==> src/rtl/fft_uart_pkg.sv <==
// Shared definitions for the FFT UART links (receiver and transmitter).
//   UART_DATA_BITS : data bits per UART character (8N1 framing)
//   rx_state_e     : receive bit-FSM encoding, exported for debug/checkers
//   clks_per_bit() : clock cycles per bit for a given clock and baud rate
package fft_uart_pkg;

  localparam int UART_DATA_BITS = 8;

  typedef enum logic [2:0] {
    RX_IDLE  = 3'd0,
    RX_START = 3'd1,
    RX_DATA  = 3'd2,
    RX_STOP  = 3'd3,
    RX_BREAK = 3'd4
  } rx_state_e;

  // Integer division; callers must keep the result at 4 or more so the
  // half-bit start sample lands strictly inside the start bit.
  function automatic int clks_per_bit(input int clk_freq, input int baud);
    return clk_freq / baud;
  endfunction

endpackage

==> src/rtl/uart_rx_sample_loader_if.sv <==
// Sample stream from the UART receiver to the FFT input buffer.
//   data_o      : assembled sample word
//   valid_o     : data_o/last_o hold a word
//   ready_i     : consumer accepts the word
//   last_o      : word is the final sample of an FFT frame
//   frame_err_o : one-cycle pulse, bad stop bit seen
//   overrun_o   : one-cycle pulse, a completed word was dropped
// Handshake: a word transfers on every rising clk edge where valid_o and
// ready_i are both 1. While valid_o=1 and ready_i=0 the producer keeps
// data_o and last_o unchanged; valid_o never drops without a transfer
// (except on reset). ready_i may change freely.
interface uart_rx_sample_loader_if #(
  parameter int bit_width = 32
);
  logic [bit_width-1:0] data_o;
  logic                 valid_o;
  logic                 ready_i;
  logic                 last_o;
  logic                 frame_err_o;
  logic                 overrun_o;

  modport master (
    output data_o, valid_o, last_o, frame_err_o, overrun_o,
    input  ready_i
  );

  modport slave (
    input  data_o, valid_o, last_o, frame_err_o, overrun_o,
    output ready_i
  );
endinterface

==> src/rtl/uart_rx_byte.sv <==
// 8N1 UART byte receiver: 2-flop synchroniser plus bit FSM.
//   clk, rst_n    : clock, asynchronous active-low reset
//   rx_i          : raw UART line (idle high, asynchronous)
//   byte_o        : received byte, meaningful while byte_valid_o=1
//   byte_valid_o  : one-cycle strobe in the cycle the good stop bit is sampled
//   frame_err_o   : one-cycle strobe in the cycle a low stop bit is sampled
//   state_o       : current FSM state (debug)
module uart_rx_byte
  import fft_uart_pkg::*;
#(
  parameter int CLKS_PER_BIT = 434
) (
  input  logic                      clk,
  input  logic                      rst_n,
  input  logic                      rx_i,
  output logic [UART_DATA_BITS-1:0] byte_o,
  output logic                      byte_valid_o,
  output logic                      frame_err_o,
  output rx_state_e                 state_o
);

  localparam int CNT_W = $clog2(CLKS_PER_BIT);
  localparam int IDX_W = $clog2(UART_DATA_BITS);
  localparam logic [CNT_W-1:0] HALF_M1  = CNT_W'(CLKS_PER_BIT / 2 - 1);
  localparam logic [CNT_W-1:0] FULL_M1  = CNT_W'(CLKS_PER_BIT - 1);
  localparam logic [IDX_W-1:0] LAST_BIT = IDX_W'(UART_DATA_BITS - 1);

  logic                      rx_meta, rx_s;
  rx_state_e                 state_q, state_d;
  logic [CNT_W-1:0]          cnt_q, cnt_d;
  logic [IDX_W-1:0]          idx_q, idx_d;
  logic [UART_DATA_BITS-1:0] shift_q, shift_d;

  // Reset to the idle (high) level so reset release never looks like a start bit.
  always_ff @(posedge clk or negedge rst_n) begin
    if (!rst_n) begin
      rx_meta <= 1'b1;
      rx_s    <= 1'b1;
    end else begin
      rx_meta <= rx_i;
      rx_s    <= rx_meta;
    end
  end

  always_ff @(posedge clk or negedge rst_n) begin
    if (!rst_n) begin
      state_q <= RX_IDLE;
      cnt_q   <= '0;
      idx_q   <= '0;
      shift_q <= '0;
    end else begin
      state_q <= state_d;
      cnt_q   <= cnt_d;
      idx_q   <= idx_d;
      shift_q <= shift_d;
    end
  end

  always_comb begin
    state_d      = state_q;
    cnt_d        = cnt_q;
    idx_d        = idx_q;
    shift_d      = shift_q;
    byte_valid_o = 1'b0;
    frame_err_o  = 1'b0;
    unique case (state_q)
      RX_IDLE: begin
        if (!rx_s) begin
          cnt_d   = '0;
          state_d = RX_START;
        end
      end
      RX_START: begin
        // Mid-bit check: a line already back high was only a glitch.
        if (cnt_q == HALF_M1) begin
          cnt_d   = '0;
          idx_d   = '0;
          state_d = rx_s ? RX_IDLE : RX_DATA;
        end else begin
          cnt_d = cnt_q + 1'b1;
        end
      end
      RX_DATA: begin
        if (cnt_q == FULL_M1) begin
          cnt_d   = '0;
          shift_d = {rx_s, shift_q[UART_DATA_BITS-1:1]};  // LSB arrives first
          if (idx_q == LAST_BIT) state_d = RX_STOP;
          else                   idx_d   = idx_q + 1'b1;
        end else begin
          cnt_d = cnt_q + 1'b1;
        end
      end
      RX_STOP: begin
        if (cnt_q == FULL_M1) begin
          cnt_d = '0;
          if (rx_s) begin
            byte_valid_o = 1'b1;
            state_d      = RX_IDLE;
          end else begin
            frame_err_o = 1'b1;
            state_d     = RX_BREAK;
          end
        end else begin
          cnt_d = cnt_q + 1'b1;
        end
      end
      RX_BREAK: begin
        // Stay here until the line recovers so a stuck-low line is not a new start.
        if (rx_s) state_d = RX_IDLE;
      end
      default: state_d = RX_IDLE;
    endcase
  end

  assign byte_o  = shift_q;
  assign state_o = state_q;

endmodule

==> src/rtl/uart_rx_sample_loader.sv <==
// UART receive path for the FFT: packs bit_width/8 bytes (little-endian)
// into sample words and presents them on a valid/ready stream, flagging
// the N-th word of each frame as last.
//   clk, rst_n     : clock, asynchronous active-low reset
//   rx_i           : UART line from the host
//   bus            : sample stream + error pulses (master side)
//   dbg_state      : receive bit-FSM state
//   dbg_sample_cnt : index of the next sample to be loaded within the frame
module uart_rx_sample_loader
  import fft_uart_pkg::*;
#(
  parameter int CLK_FREQ  = 50_000_000,
  parameter int BAUD      = 115200,
  parameter int bit_width = 32,
  parameter int N         = 16,
  parameter int SIZE      = 4
) (
  input  logic                      clk,
  input  logic                      rst_n,
  input  logic                      rx_i,
  uart_rx_sample_loader_if.master   bus,
  output rx_state_e                 dbg_state,
  output logic [SIZE-1:0]           dbg_sample_cnt
);

  localparam int CLKS_PER_BIT = clks_per_bit(CLK_FREQ, BAUD);
  localparam int BYTES        = bit_width / UART_DATA_BITS;
  localparam int BC_W         = (BYTES > 1) ? $clog2(BYTES) : 1;
  localparam logic [BC_W-1:0] LAST_BYTE   = BC_W'(BYTES - 1);
  localparam logic [SIZE-1:0] LAST_SAMPLE = SIZE'(N - 1);

  logic [UART_DATA_BITS-1:0] rx_byte;
  logic                      rx_byte_valid, rx_frame_err;

  logic [bit_width-1:0] word_q, word_next;
  logic [BC_W-1:0]      byte_cnt_q;
  logic                 word_done;

  logic [bit_width-1:0] data_q;
  logic                 valid_q, last_q, frame_err_q, overrun_q;
  logic [SIZE-1:0]      sample_cnt_q;

  uart_rx_byte #(.CLKS_PER_BIT(CLKS_PER_BIT)) u_rx_byte (
    .clk          (clk),
    .rst_n        (rst_n),
    .rx_i         (rx_i),
    .byte_o       (rx_byte),
    .byte_valid_o (rx_byte_valid),
    .frame_err_o  (rx_frame_err),
    .state_o      (dbg_state)
  );

  // Word with the incoming byte merged in; used both for accumulation and
  // to load the output register directly when the final byte arrives.
  always_comb begin
    word_next = word_q;
    for (int k = 0; k < BYTES; k++) begin
      if (byte_cnt_q == BC_W'(k)) word_next[k*UART_DATA_BITS +: UART_DATA_BITS] = rx_byte;
    end
  end

  assign word_done = rx_byte_valid && (byte_cnt_q == LAST_BYTE);

  always_ff @(posedge clk or negedge rst_n) begin
    if (!rst_n) begin
      word_q     <= '0;
      byte_cnt_q <= '0;
    end else if (rx_frame_err) begin
      byte_cnt_q <= '0;  // drop the partial word so the next byte starts a fresh one
    end else if (rx_byte_valid) begin
      word_q     <= word_next;
      byte_cnt_q <= word_done ? '0 : byte_cnt_q + 1'b1;
    end
  end

  always_ff @(posedge clk or negedge rst_n) begin
    if (!rst_n) begin
      data_q       <= '0;
      valid_q      <= 1'b0;
      last_q       <= 1'b0;
      frame_err_q  <= 1'b0;
      overrun_q    <= 1'b0;
      sample_cnt_q <= '0;
    end else begin
      frame_err_q <= rx_frame_err;
      overrun_q   <= 1'b0;
      if (word_done) begin
        if (!valid_q || bus.ready_i) begin
          data_q       <= word_next;
          valid_q      <= 1'b1;
          last_q       <= (sample_cnt_q == LAST_SAMPLE);
          sample_cnt_q <= (sample_cnt_q == LAST_SAMPLE) ? '0 : sample_cnt_q + 1'b1;
        end else begin
          overrun_q <= 1'b1;  // held word has priority; the new one is lost
        end
      end else if (valid_q && bus.ready_i) begin
        valid_q <= 1'b0;
        last_q  <= 1'b0;
      end
    end
  end

  assign bus.data_o      = data_q;
  assign bus.valid_o     = valid_q;
  assign bus.last_o      = last_q;
  assign bus.frame_err_o = frame_err_q;
  assign bus.overrun_o   = overrun_q;
  assign dbg_sample_cnt  = sample_cnt_q;

endmodule

==> src/flat_wrapper.sv <==
// flat-port wrapper written by rule: the top's interface ports become plain ports
module uart_rx_sample_loader_flat import fft_uart_pkg::*;
#(
  parameter int CLK_FREQ  = 50_000_000,
  parameter int BAUD      = 115200,
  parameter int bit_width = 32,
  parameter int N         = 16,
  parameter int SIZE      = 4
)
  (clk, rst_n, rx_i, dbg_state, dbg_sample_cnt, bus_data_o, bus_valid_o, bus_last_o, bus_frame_err_o, bus_overrun_o, bus_ready_i);
  uart_rx_sample_loader_if #(.bit_width(bit_width)) bus_i ();
  input  logic clk;
  input  logic rst_n;
  input  logic rx_i;
  output rx_state_e dbg_state;
  output logic [SIZE-1:0] dbg_sample_cnt;
  output wire logic [$bits(bus_i.data_o)-1:0] bus_data_o;
  output wire logic [$bits(bus_i.valid_o)-1:0] bus_valid_o;
  output wire logic [$bits(bus_i.last_o)-1:0] bus_last_o;
  output wire logic [$bits(bus_i.frame_err_o)-1:0] bus_frame_err_o;
  output wire logic [$bits(bus_i.overrun_o)-1:0] bus_overrun_o;
  input wire logic [$bits(bus_i.ready_i)-1:0] bus_ready_i;
  assign bus_data_o = bus_i.data_o;
  assign bus_valid_o = bus_i.valid_o;
  assign bus_last_o = bus_i.last_o;
  assign bus_frame_err_o = bus_i.frame_err_o;
  assign bus_overrun_o = bus_i.overrun_o;
  assign bus_i.ready_i = bus_ready_i;
  uart_rx_sample_loader #(.CLK_FREQ(CLK_FREQ), .BAUD(BAUD), .bit_width(bit_width), .N(N), .SIZE(SIZE)) u_core (.clk(clk), .rst_n(rst_n), .rx_i(rx_i), .bus(bus_i), .dbg_state(dbg_state), .dbg_sample_cnt(dbg_sample_cnt));
endmodule
==> config.mk <==
export PLATFORM = asap7
export DESIGN_NAME = uart_rx_sample_loader_flat
export DESIGN_NICKNAME = d
export VERILOG_FILES = /design/src/rtl/fft_uart_pkg.sv /design/src/rtl/uart_rx_sample_loader_if.sv /design/src/rtl/uart_rx_byte.sv /design/src/rtl/uart_rx_sample_loader.sv /design/src/flat_wrapper.sv
export SDC_FILE = /design/constraint.sdc
export NUM_CORES = 1
export LEC_CHECK = 0
export BUFFER_PORTS_ARGS = -buffer_cell BUFx2_ASAP7_75t_R
export CORE_MARGIN = 2.5
export CORE_UTILIZATION = 30
export CORNER = TC
export CTS_CLUSTER_SIZE = 28
export DETAILED_ROUTE_END_ITERATION = 8
export GPL_TIMING_DRIVEN = 0
export PLACE_DENSITY = 0.57
export SYNTH_ARGS = -nofsm -noshare
export SYNTH_HDL_FRONTEND = slang
export SYNTH_HIERARCHICAL = 1
export SYNTH_MINIMUM_KEEP_SIZE = 0
export SYNTH_SLANG_ARGS = --single-unit
==> constraint.sdc <==
# times in ps, capacitances in fF
create_clock -name clk -period 400 [get_ports clk]
set_input_delay 60 -clock clk [delete_from_list [all_inputs] [get_ports clk]]
set_output_delay 60 -clock clk [all_outputs]
set_load 5 [all_outputs]
# Word-level counts from Yosys, hierarchy flattened
# Index checks and enable logic that the tools add are counted.
[op_classes]
n_eq_ne = 19
muxes = 38
bitwise = 1
add_sub_neg = 4
reduce_logical = 18
[ops]
columns = ["operator", "count"]
rows = [
  ["two-way mux 8 bit", 4],
  ["two-way mux 3 bit", 10],
  ["two-way mux 9 bit", 3],
  ["one-hot mux 9 bit (3 select lines)", 1],
  ["inequality test 2 bit (second input constant)", 8],
  ["one-hot mux 3 bit (5 select lines)", 1],
  ["two-way mux 1 bit", 13],
  ["AND reduction 2 bit", 5],
  ["adder 9 x 1 -> 9 bit (second input constant)", 1],
  ["equality test 9 x 8 -> 1 bit (second input constant)", 1],
  ["equality test 9 bit (second input constant)", 1],
  ["two-way mux 2 bit", 4],
  ["equality test 3 x 2 -> 1 bit (second input constant)", 2],
  ["equality test 3 bit (second input constant)", 2],
  ["one-hot mux 3 bit (2 select lines)", 1],
  ["AND reduction 6 bit", 1],
  ["nonzero test 2 bit", 3],
  ["adder 4 x 1 -> 4 bit (second input constant)", 1],
  ["equality test 2 bit (second input constant)", 2],
  ["equality test 4 bit (second input constant)", 1],
  ["two-way mux 4 bit", 1],
  ["AND reduction 4 bit", 1],
  ["adder 3 x 1 -> 3 bit (second input constant)", 1],
  ["equality test 3 x 1 -> 1 bit (second input constant)", 1],
  ["10 further kinds", 11],
]
[word_totals]
register_bits = 99
word_cells = 94
output_inout_bits = 43
inputBits = 4

# Longest topological paths before layout
# Gate-level depths: netlist of the first run.
[depth]
depth_word = 7
depth_mapped = 11
depth_no_buf = 7

# By module
# Netlist of the first run, hierarchy kept.
[by_module_without_submodules]
columns = ["mod", "instances", "cells_each", "seq_area_each_um2", "area_per_inst_um2"]
rows = [
  ["uart_rx_sample_loader", 1, 299, 25.019, 45.402],
  ["uart_rx_byte", 1, 152, 9.477, 21.783],
]

# Worst setup path after synthesis of the first run
# Ideal clock, no wire load.
[synth_timing]
path_kind = "register -> register"
from = "register u_core.u_rx_byte.state_q[0], in the netlist u_core/u_rx_byte/state_o[0]"
to = "register u_core.data_q[10], in the netlist u_core/bus.data_o[10]"
t_required_ps = 376.5
setup_slack_ps = 58.4
path_buffers = 3
period_less_slack_ps = 341.6
setup_time_ps = 23.5
stages_incl_launch_ff = 10
arrival_time_ps = 318.0
path_cell_list = "DFFASRHQNx1 -> INVx1 -> AND3x1 -> AND3x1 -> BUFx6f -> INVx4 -> OR4x1 -> BUFx6f -> BUFx6f -> AOI21x1"
[synth_between]
elab_chain_len = 4
[synth_lines]
columns = ["element", "line", "text"]
rows = [
  ["from (decl)", "uart_rx_byte.sv:29", "rx_state_e state_q, state_d;"],
  ["from (signal assigned)", "uart_rx_byte.sv:52", "state_q <= state_d;"],
  ["equality test 3 x 2 -> 1 bit", "uart_rx_byte.sv:66", "unique case (state_q)"],
  ["two-way mux 1 bit", "uart_rx_byte.sv:66", ""],
  ["via u_core.rx_byte_valid", "uart_rx_sample_loader.sv:33", "logic rx_byte_valid, rx_frame_err;"],
  ["logical AND 1 bit", "uart_rx_sample_loader.sv:62", "assign word_done = rx_byte_valid && (byte_cnt_q == LAST_BYTE);"],
  ["AND reduction 2 bit (no line)", "--", ""],
  ["to (signal assigned)", "uart_rx_sample_loader.sv:89", "data_q <= word_next;"],
  ["to (decl)", "uart_rx_sample_loader.sv:39", "logic [bit_width-1:0] data_q;"],
]
# The timed path passes the listed nets, and every way through them passes these cells.
# A chain may end at the register's enable or synchronous reset.

# Worst setup path in the final report of the first run
[layout_timing]
from = "register u_core.u_rx_byte.cnt_q[0]"
to = "register u_core.data_q[18], in the netlist u_core/bus.data_o[18]"
[layout_between]
elab_chain_len = 5
[layout_lines]
columns = ["element", "line", "text"]
rows = [
  ["from (decl)", "uart_rx_byte.sv:30", "logic [CNT_W-1:0] cnt_q, cnt_d;"],
  ["from (signal assigned)", "uart_rx_byte.sv:53", "cnt_q <= cnt_d;"],
  ["equality test 9 bit", "uart_rx_byte.sv:94", "if (cnt_q == FULL_M1) begin"],
  ["two-way mux 1 bit", "uart_rx_byte.sv:94", ""],
  ["two-way mux 1 bit", "uart_rx_byte.sv:66", ""],
  ["via u_core.rx_byte_valid", "uart_rx_sample_loader.sv:33", ""],
  ["logical AND 1 bit", "uart_rx_sample_loader.sv:62", ""],
  ["AND reduction 2 bit (no line)", "--", ""],
]
# The timed path passes the listed nets, and every way through them passes these cells.

==> results of run 1 <==
==> cell usage in the layout (no fill, tap or decap), types with 7 or more instances in the layout <==
cell type	n
OA21x2	14
OR4x1	8
AND3x1	12
AO21x1	30
AND5x1	44
NAND2x1	13
INVx1	85
XNOR2x2	8
AOI21x1	28
DFFASRHQNx1	91
OR3x1	7
BUFx2	70
AND2x2	13
TIEHIx1	91
AND4x1	19
BUFx4	9
==> power by group through the flow <==
stage / clock (W) / sequential (W) / combinational, W
after floorplan: 0 / 0.000180 / 0.00000730
after global placement: 0 / 0.000181 / 0.0000133
after detailed placement: 0 / 0.000181 / 0.0000156
after CTS: 0.000169 / 0.000174 / 0.0000160
after global routing: 0.000177 / 0.000174 / 0.0000176
final: 0.000164 / 0.000174 / 0.0000161
==> Yosys cell counts (2+ instances only) <==
| master | instances | area [µm²] |
|---|---|---|
| AND2x4 | 6 | 0.8748 |
| AND2x2 | 13 | 1.137 |
| NOR3x1 | 2 | 0.3208 |
| AND5x1 | 44 | 5.132 |
| INVx1 | 85 | 3.718 |
| AO22x1 | 2 | 0.2624 |
| AO21x2 | 6 | 0.6124 |
| XNOR2x2 | 8 | 1.283 |
| OR4x1 | 8 | 0.8165 |
| AND3x2 | 3 | 0.3062 |
| OR5x1 | 2 | 0.2333 |
| OR3x1 | 7 | 0.6124 |
| AO32x1 | 2 | 0.2333 |
| NOR2x1 | 5 | 0.4374 |
| AOI22x1 | 2 | 0.2916 |
| OAI21x1 | 3 | 0.3499 |
| AO21x1 | 30 | 2.624 |
| TIEHIx1 | 2 | 0.08748 |
| AND3x1 | 12 | 1.050 |
| BUFx3 | 2 | 0.1750 |
| DFFASRHQNx1 | 91 | 34.50 |
| OR2x2 | 3 | 0.2624 |
| AO221x1 | 2 | 0.2916 |
| OA21x2 | 14 | 1.429 |
| BUFx2 | 23 | 1.677 |
| NAND2x1 | 13 | 1.137 |
| BUFx6f | 5 | 0.7290 |
| AOI21x1 | 28 | 3.266 |
| XOR2x2 | 4 | 0.6415 |
| AND4x1 | 19 | 1.939 |
==> sequential cells by signal (all words and copies together), names as in the netlist <==
register                  flops
u_core/u_rx_byte/cnt_q        9
u_core/u_rx_byte/state_o      3
u_core/bus.overrun_o          1
u_core/bus.last_o             1
u_core/u_rx_byte/idx_q        3
u_core/bus.frame_err_o        1
u_core/byte_cnt_q             2
u_core/bus.data_o            32
u_core/u_rx_byte/byte_o       8
u_core/dbg_sample_cnt         4
u_core/bus.valid_o            1
u_core/u_rx_byte/rx_meta      1
u_core/word_q                24
u_core/u_rx_byte/rx_s         1
==> worst max-delay path, stage by stage (launching register included) <==
cell and delay, ps:
DFFASRHQNx1 85, OR2x2 38, NOR3x1 25, AND2x2 30, AND3x1 29, BUFx6f 24
INVx4 10, OR4x1 40, BUFx6f 25, BUFx6f 26, AOI21x1 13
==> cells by family (layout without fill, tap and decap cells) <==
group / count (synthesis) / count (layout)
DFF: 91 / 91
AOI/OAI and AO/OA: 90 / 90
xor gates and xnor gates: 12 / 12
other: 2 / 91
and+or+nand+nor: 137 / 137
buffers and inverters: 119 / 185
==> routing by layer <==
layer,vias up,track usage [%],wire length [µm]
M1,1763,-,-
M2,2625,9.114,549
M3,215,9.158,734
M4,31,1.734,112
M5,0,0.8743,25
M6,0,0,0
M7,-,0,0
==> stage by stage <==
step | util, % | hold WS, ps | instances | area, µm² | setup slack (ps)
3_5_place_dp | 36.00 | 47.27 | 696 | 78.24 | 36.59
2_1_floorplan | - | 33.33 | 540 | 71.08 | 58.43
5_1_grt | 37.00 | 1.900 | 714 | 80.41 | 23.97
3_3_place_gp | 35.70 | 47.63 | 694 | 77.58 | 38.58
4_1_cts | 37.00 | 5.131 | 714 | 80.41 | 35.04
6_report | 37.00 | 8.331 | 714 | 80.41 | 33.86
==> area by class of cell <==
cell class                      instances  share of cell area (%)
Tap cell                              108                   3.917
Clock inverter                          4                  0.7253
Clock buffer                           12                   1.795
Sequential cell                        91                   42.90
Timing Repair Buffer                   50                   5.168
Multi-Input combinational cell        239                   32.06
Inverter                               87                   4.805
Tie cell                               91                   4.950
Buffer                                 32                   3.681
==> how the worst min path moves through the flow <==
| stage | startpoint | endpoint | slack (ps) |
|---|---|---|---|
| floorplan | rst_n | u_core/u_rx_byte/rx_meta | 33 |
| global placement | u_core/u_rx_byte/rx_meta | u_core/u_rx_byte/rx_s | 48 |
| detailed placement | u_core/u_rx_byte/rx_meta | u_core/u_rx_byte/rx_s | 47 |
| CTS | rx_i | u_core/u_rx_byte/rx_meta | 5 |
| global route | rx_i | u_core/u_rx_byte/rx_meta | 2 |
| finish | rx_i | u_core/u_rx_byte/rx_meta | 8 |
==> results.md, run 1 <==
* Worst R2R Setup Slack at between 30 and 40 ps
* Ant. Diodes at 0
* Simple-gate share of the synthesized area at 21.22%
* Clk_skew at 4.763 ps
* Final setup viols at 0
* Required @ worst endpoint at 448 ps
* First-pass GRT wire length at between 2 and 2.5 mm
* Largest family of logic cells by synthesized area: simple AND/OR/NAND/NOR gates
* Die X at 19.96 µm
* Final ANT Viol Nets at 0
* Total core area at between 200 and 250 µm²
* Worst-Skew Late Latency at 66 ps
* Final period util at 91.53%
* Starting Density at 30.92%
* DIE HEIGHT at 19.96 µm
* Yosys reg bits at 91
* Die Area at 398.6 µm²
* Number of global-route vias before repair at 4362
* Mean area per synthesized cell at 0.1490 µm²
* Clk pwr share at 46.3%
* Nets at roughly 600
* Area delta synth->final at 19.68%
* Comb power frac at 4.5%
* DR vias/cell at about 6.5
* Fin crit period at ~370 ps
* Post-CTS Setup Inserts at 0
* Pre-antenna DRT Iters at 4
* RR Endpoint: u_core/bus.data_o[18]
* Peak VDD IR at 1.686 mV
* Routability Congestion at between 0.5 and 0.6
* DR vias at 4634
* Adder-cell share of the synthesized area at 0%
* Seq. cell area at between 30 and 40 µm²
* RSZ-0062 raised after global routing: false
* Cts hold-fix bufs at 2
* Final Power at 0.0003549 W
* Row count at 54
* Worst EP arrival at 414 ps
* Hpwl dp at 1.091 mm
* Status: finished, final reports clean
* CP Max Fanout at 10
* Clock Sinks at 91
* Setup Crit Path Kind: flop to flop
* Synth cell types at 35
* Crit path to: u_core/bus.data_o[18]
* Sequential fraction of design power at 49.2%
* Hold Crit Class: input port to flop
* FMAX at ~2700 MHz
* Compound-Gate Fraction of Synth Area at 14.28%
* Hold path depth at 2
* Slew @ Worst Pin at between 80 and 90 ps
* Port bufs at 46
* DRC viols at 0
* TritonCTS clock tree: built
* H-tree levels at 3
* Final hold vios at 0
* Worst setup startpoint: u_core/u_rx_byte/cnt_q[0]
* CTS max path bufs at 2
* Leakage Power at 67.03 nW
* Cell area after synthesis at 67.19 µm²
* Top_reg_cell synth: DFFASRHQNx1
* Final WL at 1.422 mm
* Fillers at roughly 1000
* Area of the multi-input gates at roughly 26 µm²
* Total Routing Usage GR at around 4.3%
* Power Dens Cells at 4414 nW/µm²
* Clock transition at path regs at 27 ps
* Sw Share at between 30 and 40%
* Post-synth ARST share at 100.0%
* Synth Warn # at 34
* Average routed wire per standard cell at 1.992 µm
* CTS resizes at 0
* Register area share after synthesis at 51.35%
* CTS Buf Count at 9
* Reg2Reg Depth at 10
* Slew headroom at between 70% and 80%
* CP Launch Type: flop
* Largest net degree at the start of global routing at 38
* Max Cap Viol at 0
* Root Buffer: BUFx4
* Psw at 0.0001065 W
* I/O pins at 47
* Slew Limit Fails at 0
* Proportion of layout cells with a drive suffix above 1 at 26.07%
* Kind of end point of the critical path: flop
* Synth Instances at 451
* Iter 0 DRT Violations at between 150 and 200
* Gr ovfl total at 0
* Reg2Reg Launch Point: u_core/u_rx_byte/cnt_q[0]
* Cell-internal power at 0.0002483 W
* Xor and xnor fraction of the mapped netlist area at about 2.9%
* Setup TNS at 0 ps
Power figures use the tool's default switching activity.
==> inputs of run 2 (changes only) <==
--- a/config.mk
+++ b/config.mk
@@ -13,6 +13,7 @@
 export DETAILED_ROUTE_END_ITERATION = 8
 export GPL_TIMING_DRIVEN = 0
 export PLACE_DENSITY = 0.57
+export REMOVE_ABC_BUFFERS = 1
 export SYNTH_ARGS = -nofsm -noshare
 export SYNTH_HDL_FRONTEND = slang
 export SYNTH_HIERARCHICAL = 1
==> run 2 against run 1 <==
  * Core utilization down 0.39 points
  * Clock skew up 0.091 ps
  * Worst hold slack worse by 2.6 ps
  * First-iteration DRC count down 51%
  * Combinational power about the same
  * Clock power about the same
  * Largest power group unchanged
  * Highest routed layer unchanged
==> results.md, run 2 (synthesis results as in run 1) <==
* Largest net degree at the start of global routing at 36 (-5.3%)
* Worst setup startpoint: u_core/u_rx_byte/cnt_q[4]
* Gr ovfl total at 0 (unchanged)
* Final hold vios at 0 (unchanged)
* Max reg flops at 32 (unchanged)
* Reg2Reg Launch Point: u_core/u_rx_byte/cnt_q[4]
* Fin cells at 698 (-2.2%)
* Fillers at 1052 (+1.3%)
* DR vias/cell at 6.395 (-1.5%)
* Iter 0 DRT Violations at 93 (-51%)
* CP Launch Type: flop
* Total Routing Usage GR at 4.051% (-0.27 points)
* Placed Area at 76.18 µm² (-2.6%)
* Routability Congestion at 0.5149 (-0.92%)
* WHS at 5.727 ps (-2.605 ps)
* Die X at 19.96 µm (unchanged)
* Nets at 589 (-2.6%)
* Port bufs at 46 (unchanged)
* Comb power frac at 4.5% (about the same)
* Final Core Density at 36.61% (-0.39 points)
* Kind of end point of the critical path: flop
* Row count at 54 (unchanged)
* Finished Cell Area at 79.56 µm² (-1.1%)
* First-pass GRT wire length at 2.156 mm (-5.3%)
* Clk_skew at 4.854 ps (+0.09113 ps)
* I/O pins at 47 (unchanged)
* Hold-critical path endpoint: u_core/u_rx_byte/rx_meta
* RR Endpoint: u_core/dbg_sample_cnt[0]
* RSZ-0062 raised after global routing: false
* Status: finished, final reports clean
* Ant. Diodes at 0 (unchanged)
* Clk pwr share at 46.7% (+0.4 points)
* Leakage Power at 65.41 nW (-2.4%)
* Reg2Reg Depth at 9 (-1)
* Slew Limit Fails at 0 (unchanged)
* Proportion of layout cells with a drive suffix above 1 at 24.58% (-1.5 points)
* Root Buffer: BUFx4
* DR WL M4 at 95 µm (-15%)
* Max Cap Viol at 0 (unchanged)
* WL M2 at 511 µm (-6.9%)
* Slew headroom at 28.26% (-44 points)
* Worst-Skew Late Latency at 67 ps (about the same)
* Power Dens Cells at 4486 nW/µm² (+1.6%)
* Fin crit period at 379.9 ps (+13.79 ps)
* Placed Cells at 669 (-3.9%)
* Peak VDD IR at 1.875 mV (+11%)
* Commonest non-fill, non-tap cells in the layout: DFFASRHQNx1 (91), TIEHIx1 (91), INVx1 (84)
* Sw Share at 33.01% (+3.0 points)
* CTS max path bufs at 2 (unchanged)
* Clock Sinks at 91 (unchanged)
* DRC viols at 0 (unchanged)
* Average routed wire per standard cell at 1.904 µm (-4.4%)
* CP Max Fanout at 17 (+7)
* DIE HEIGHT at 19.96 µm (unchanged)
* Highest metal used: M5
* Area delta synth->final at 18.42%
* Number of global-route vias before repair at 4171 (-4.4%)
* Slew @ Worst Pin at 229.6 ps (+140.9 ps)
* Hold path depth at 2 (unchanged)
* Clock transition at path regs at 30 ps (+3 ps)
* Final period util at 94.98% (+3.4 points)
* Final ANT Viol Nets at 0 (unchanged)
* DR vias at 4464 (-3.7%)
* Worst R2R Setup Slack at 20 ps (-14 ps)
* Detail Route M3 WL at 704 µm (-4.1%)
* TritonCTS clock tree: built
* Required @ worst endpoint at 450 ps (+2 ps)
* Cell-internal power at 0.0002390 W (-3.7%)
* Setup TNS at 0 ps (unchanged)
* Final setup viols at 0 (unchanged)
* CTS Buf Count at 9 (unchanged)
* H-tree levels at 3 (unchanged)
* Die Area at 398.6 µm² (unchanged)
* Total core area at 217.3 µm² (unchanged)
* Sequential fraction of design power at 48.8% (-0.4 points)
* Setup Crit Path Kind: flop to flop
* Hold Crit Class: input port to flop
* Hpwl dp at 961.7 µm (-12%)
* Worst EP arrival at 430 ps (+16 ps)
* Final WL at 1.329 mm (-6.5%)
* FMAX at 2632 MHz (-3.6%)
* Starting Density at 30.92% (unchanged)
* Worst hold path startpoint: rx_i
* Psw at 0.0001178 W (+11%)
* Pre-antenna DRT Iters at 4 (unchanged)
## run 2: metal layers
layer  track usage (%)  vias to the layer above
M1                   -                     1731
M5              0.6189                        0
M2               8.570                     2481
M4               1.581                       28
M3               8.757                      224
M7                   0                        -
M6                   0                        0
## run 2: area by class of cell
| type | count | area (µm²) | area share [%] |
|---|---|---|---|
| Inverter | 87 | 3.878 | 4.874 |
| Clock inverter | 6 | 1.108 | 1.393 |
| Multi-Input combinational cell | 239 | 25.81 | 32.44 |
| Tap cell | 108 | 3.149 | 3.958 |
| Timing Repair Buffer | 66 | 6.022 | 7.568 |
| Tie cell | 91 | 3.980 | 5.003 |
| Clock buffer | 10 | 1.123 | 1.411 |
| Sequential cell | 91 | 34.50 | 43.36 |
## run 2: power groups by stage
stage	Combinational [W]	Sequential (W)	Clock (W)
2_1_floorplan	0.00000729	0.000180	0
3_3_place_gp	0.0000133	0.000181	0
3_5_place_dp	0.0000156	0.000181	0
4_1_cts	0.0000158	0.000174	0.000170
5_1_grt	0.0000174	0.000174	0.000178
6_report	0.0000161	0.000174	0.000167
## run 2: timing repair
| action | 4_1_cts | 5_1_grt |
|---|---|---|
| endpoints found under the setup margin | 31 | 21 |
| cloned | 0 | 0 |
| hold endpoints to repair | 1 | 15 |
| hold buffers | 1 | 1 |
| gates resized for setup | 2 | 1 |
| pin swaps | 0 | 1 |
| setup buffers | 7 | 4 |
## run 2: stage by stage
stage / setup WS, ps / power (W)
final: 20.07 / 0.0003569
after CTS: 4.301 / 0.0003602
after global placement: -244.7 / 0.0001941
after floorplan: -169.9 / 0.0001878
after global routing: 6.680 / 0.0003698
after detailed placement: -42.12 / 0.0001961
## run 2: worst max path at each step
stage                                           to  depth (start not counted)
final                     u_core/dbg_sample_cnt[0]                          9
after floorplan           u_core/dbg_sample_cnt[0]                          6
after global routing      u_core/dbg_sample_cnt[0]                          9
after global placement    u_core/dbg_sample_cnt[0]                          7
after detailed placement     u_core/bus.data_o[19]                          9
after CTS                    u_core/bus.data_o[19]                          8
## run 2: critical path: stages (launching register included)
cell and delay, ps:
DFFASRHQNx1 67, OR2x2 35, NOR3x1 23, AND2x2 29
AND3x2 41, BUFx10 32, INVx4 11, OR4x2 62
BUFx3 30, XNOR2x2 29
==> inputs of run 3 (changes only) <==
--- a/config.mk
+++ b/config.mk
@@ -7,12 +7,12 @@
 export LEC_CHECK = 0
 export BUFFER_PORTS_ARGS = -buffer_cell BUFx2_ASAP7_75t_R
 export CORE_MARGIN = 2.5
-export CORE_UTILIZATION = 30
+export CORE_UTILIZATION = 48
 export CORNER = TC
 export CTS_CLUSTER_SIZE = 28
 export DETAILED_ROUTE_END_ITERATION = 8
 export GPL_TIMING_DRIVEN = 0
-export PLACE_DENSITY = 0.57
+export PLACE_DENSITY = 0.77
 export REMOVE_ABC_BUFFERS = 1
 export SYNTH_ARGS = -nofsm -noshare
 export SYNTH_HDL_FRONTEND = slang
==> constraint.sdc (replaced) <==
# times in ps, capacitances in fF
create_clock -name clk -period 400 [get_ports clk]
set_input_delay 0 -clock clk [delete_from_list [all_inputs] [get_ports clk]]
set_output_delay 0 -clock clk [all_outputs]
set_load 5 [all_outputs]
==> run 3 against run 2 <==
  * Worst setup slack lost 5.2 ps
  * Largest power group unchanged
  * Register-to-register slack lost 5 ps
  * Fmax shrank 1.3%
  * Count of clock-buffer cells in the layout increased by 6
  * Critical endpoint is now u_core/bus.data_o[9]
  * Global-route usage grew 1.4 points
  * Core utilization is 21 points higher
  * Worst hold slack about the same
==> results.md, run 3 (synthesis results as in run 1) <==
* Status: finished, final reports clean
* DRC viols at 0 (unchanged)
* Slew headroom at 28.68% (+0.42 points)
* Worst path top cell family by delay: simple AND/OR/NAND/NOR gates
* First-pass GRT wire length at 2.023 mm (-6.2%)
* Final Core Density at 58.08% (+21 points)
* Kind of end point of the critical path: flop
* Starting Density at 49.16% (+18 points)
* Placed Cells at 645 (-3.6%)
* Hpwl dp at 876.6 µm (-8.8%)
* Max reg flops at 32 (unchanged)
* Total Routing Usage GR at 5.407% (+1.4 points)
* Seq. cell area at 34.50 µm² (unchanged)
* Max Cap Viol at 0 (unchanged)
* DIE HEIGHT at 16.83 µm (-16%)
* Ant. Diodes at 0 (unchanged)
* Fillers at 697 (-34%)
* Pre-antenna DRT Iters at 4 (unchanged)
* Slew @ Worst Pin at 228.2 ps (-1.349 ps)
* Fin crit period at 385.1 ps (+5.175 ps)
* Average routed wire per standard cell at 1.837 µm (-3.5%)
* TritonCTS clock tree: built
* Number of global-route vias before repair at 4085 (-2.1%)
* Slowest cell on crit path: DFFASRHQNx1
* Leakage Power at 66.01 nW (+0.92%)
* Largest net degree at the start of global routing at 45 (+25%)
* Hold path depth at 5 (+3)
* Root Buffer: BUFx4
* Slowest stage delay, CP at 77 ps (+10 ps)
* Iter 0 DRT Violations at 107 (+15%)
* Clock Sinks at 91 (unchanged)
* Total core area at 136.7 µm² (-37%)
* DR vias/cell at 6.665 (+4.2%)
* CP Max Fanout at 18 (+1)
* Clk_skew at 4.672 ps (-0.1825 ps)
* Die Area at 283.2 µm² (-29%)
* Peak VDD IR at 1.757 mV (-6.3%)
* CP Depth at 9 (unchanged)
* Proportion of layout cells with a drive suffix above 1 at 25.67% (+1.1 points)
* Worst-Skew Late Latency at 65 ps (about the same)
* I/O pins at 47 (unchanged)
* FMAX at 2597 MHz (-1.3%)
* H-tree levels at 3 (unchanged)
* Routability Congestion at 0.5480 (+6.4%)
* Gr ovfl total at 0 (unchanged)
* Final setup viols at 0 (unchanged)
* DR vias at 4572 (+2.4%)
* Nets at 599 (+1.7%)
* Reg2Reg Depth at 9 (unchanged)
* Clock transition at path regs at 25 ps (-5 ps)
* Required @ worst endpoint at 447 ps (-3 ps)
* Die X at 16.83 µm (-16%)
* Final hold vios at 0 (unchanged)
* Area of the multi-input gates at 25.92 µm² (+0.45%)
* CP Launch Type: flop
* Setup Crit Path Kind: flop to flop
* Commonest non-fill, non-tap cells in the layout: DFFASRHQNx1 (91), TIEHIx1 (91), INVx1 (85)
* Final WL at 1.260 mm (-5.2%)
* CP Buf/Inv Count at 3 (unchanged)
* Slew Limit Fails at 0 (unchanged)
* CTS max path bufs at 2 (unchanged)
* Area delta synth->final at 18.14%
* Hold Crit Class: input port to flop
* RSZ-0062 raised after global routing: false
* Fin cells at 686 (-1.7%)
* Final period util at 96.28% (+1.3 points)
* Worst EP arrival at 432 ps (+2 ps)
* Port bufs at 46 (unchanged)
* Crit-path cells: OR2x2 > NOR3x1 > AND2x2 > AND3x2 > BUFx10 > INVx4 > OR4x2 > BUFx6f > AOI21x1
* CTS Buf Count at 9 (unchanged)
* Final ANT Viol Nets at 0 (unchanged)
* Row count at 43 (-20%)
* Power Dens Cells at 4583 nW/µm² (+2.2%)
## run 3: worst paths after layout
path	from	end	slack, ps
worst max-delay path	u_core/u_rx_byte/cnt_q[4]	u_core/bus.data_o[9]	15
worst min-delay path	bus_ready_i	u_core/bus.overrun_o	6
worst max register to register	u_core/u_rx_byte/cnt_q[4]	u_core/bus.data_o[9]	15
worst min register to register	u_core/u_rx_byte/rx_meta	u_core/u_rx_byte/rx_s	46
max in group asynchronous	rst_n	u_core/u_rx_byte/rx_meta	259
min in group asynchronous	rst_n	u_core/bus.data_o[0]	14
## run 3: through the flow
| step | area [µm²] | worst slack [ps] | total power (W) | hold slack (ps) | TNS (ps) |
|---|---|---|---|---|---|
| 2_1_floorplan | 68.12 | -169.9 | 0.0001878 | -26.67 | -6310 |
| 3_3_place_gp | 73.98 | -232.6 | 0.0001939 | 5.529 | -9992 |
| 3_5_place_dp | 75.25 | -112.4 | 0.0001962 | 3.977 | -3031 |
| 4_1_cts | 78.92 | 1.521 | 0.0003651 | 2.590 | 0 |
| 5_1_grt | 79.37 | 7.521 | 0.0003753 | 4.247 | 0 |
| 6_report | 79.37 | 14.89 | 0.0003637 | 5.711 | 0 |
## run 3: layout make-up
class	count	share of cell area, %
inverters	87	4.868
repair buffers	75	8.450
well taps	86	3.159
multi-input cells	240	32.66
tie cells	91	5.015
clock buffers	16	2.388
flip-flops and latches	91	43.46
## run 3: report_power, final
part | leakage, nW | switching [W] | internal (W)
combinational | 48.7 | 0.0000131 | 0.00000471
sequential | 14.9 | 0.000000467 | 0.000174
clock | 2.37 | 0.0000860 | 0.0000853
total | 66.0 | 0.0000995 | 0.000264
## run 3: layer usage
metal / vias to the layer above / part of all wire [%] / wire (µm) / global-route usage (%)
M7: - / 0 / 0 / 0
M6: 0 / 0 / 0 / 0
M5: 0 / 2.9 / 37 / 1.852
M4: 42 / 8.8 / 111 / 1.398
M3: 281 / 52 / 655 / 11.29
M2: 2495 / 36 / 456 / 11.67
M1: 1754 / - / - / -
## run 3: repair_timing
action | 4_1_cts | 5_1_grt
setup endpoints to repair | 33 | 30
resized for setup | 2 | 1
pin swaps | 2 | 0
endpoints found under the hold margin | 63 | 0
setup buffers | 6 | 5
hold buffers | 13 | 0
gates cloned | 1 | 0
## run 3: worst register-to-register path, stage by stage, from the launching register on
cell         delay (ps)
DFFASRHQNx1          77
OR2x2                39
NOR3x1               24
AND2x2               30
AND3x2               44
BUFx10               37
INVx4                13
OR4x2                56
BUFx6f               29
AOI21x1              19
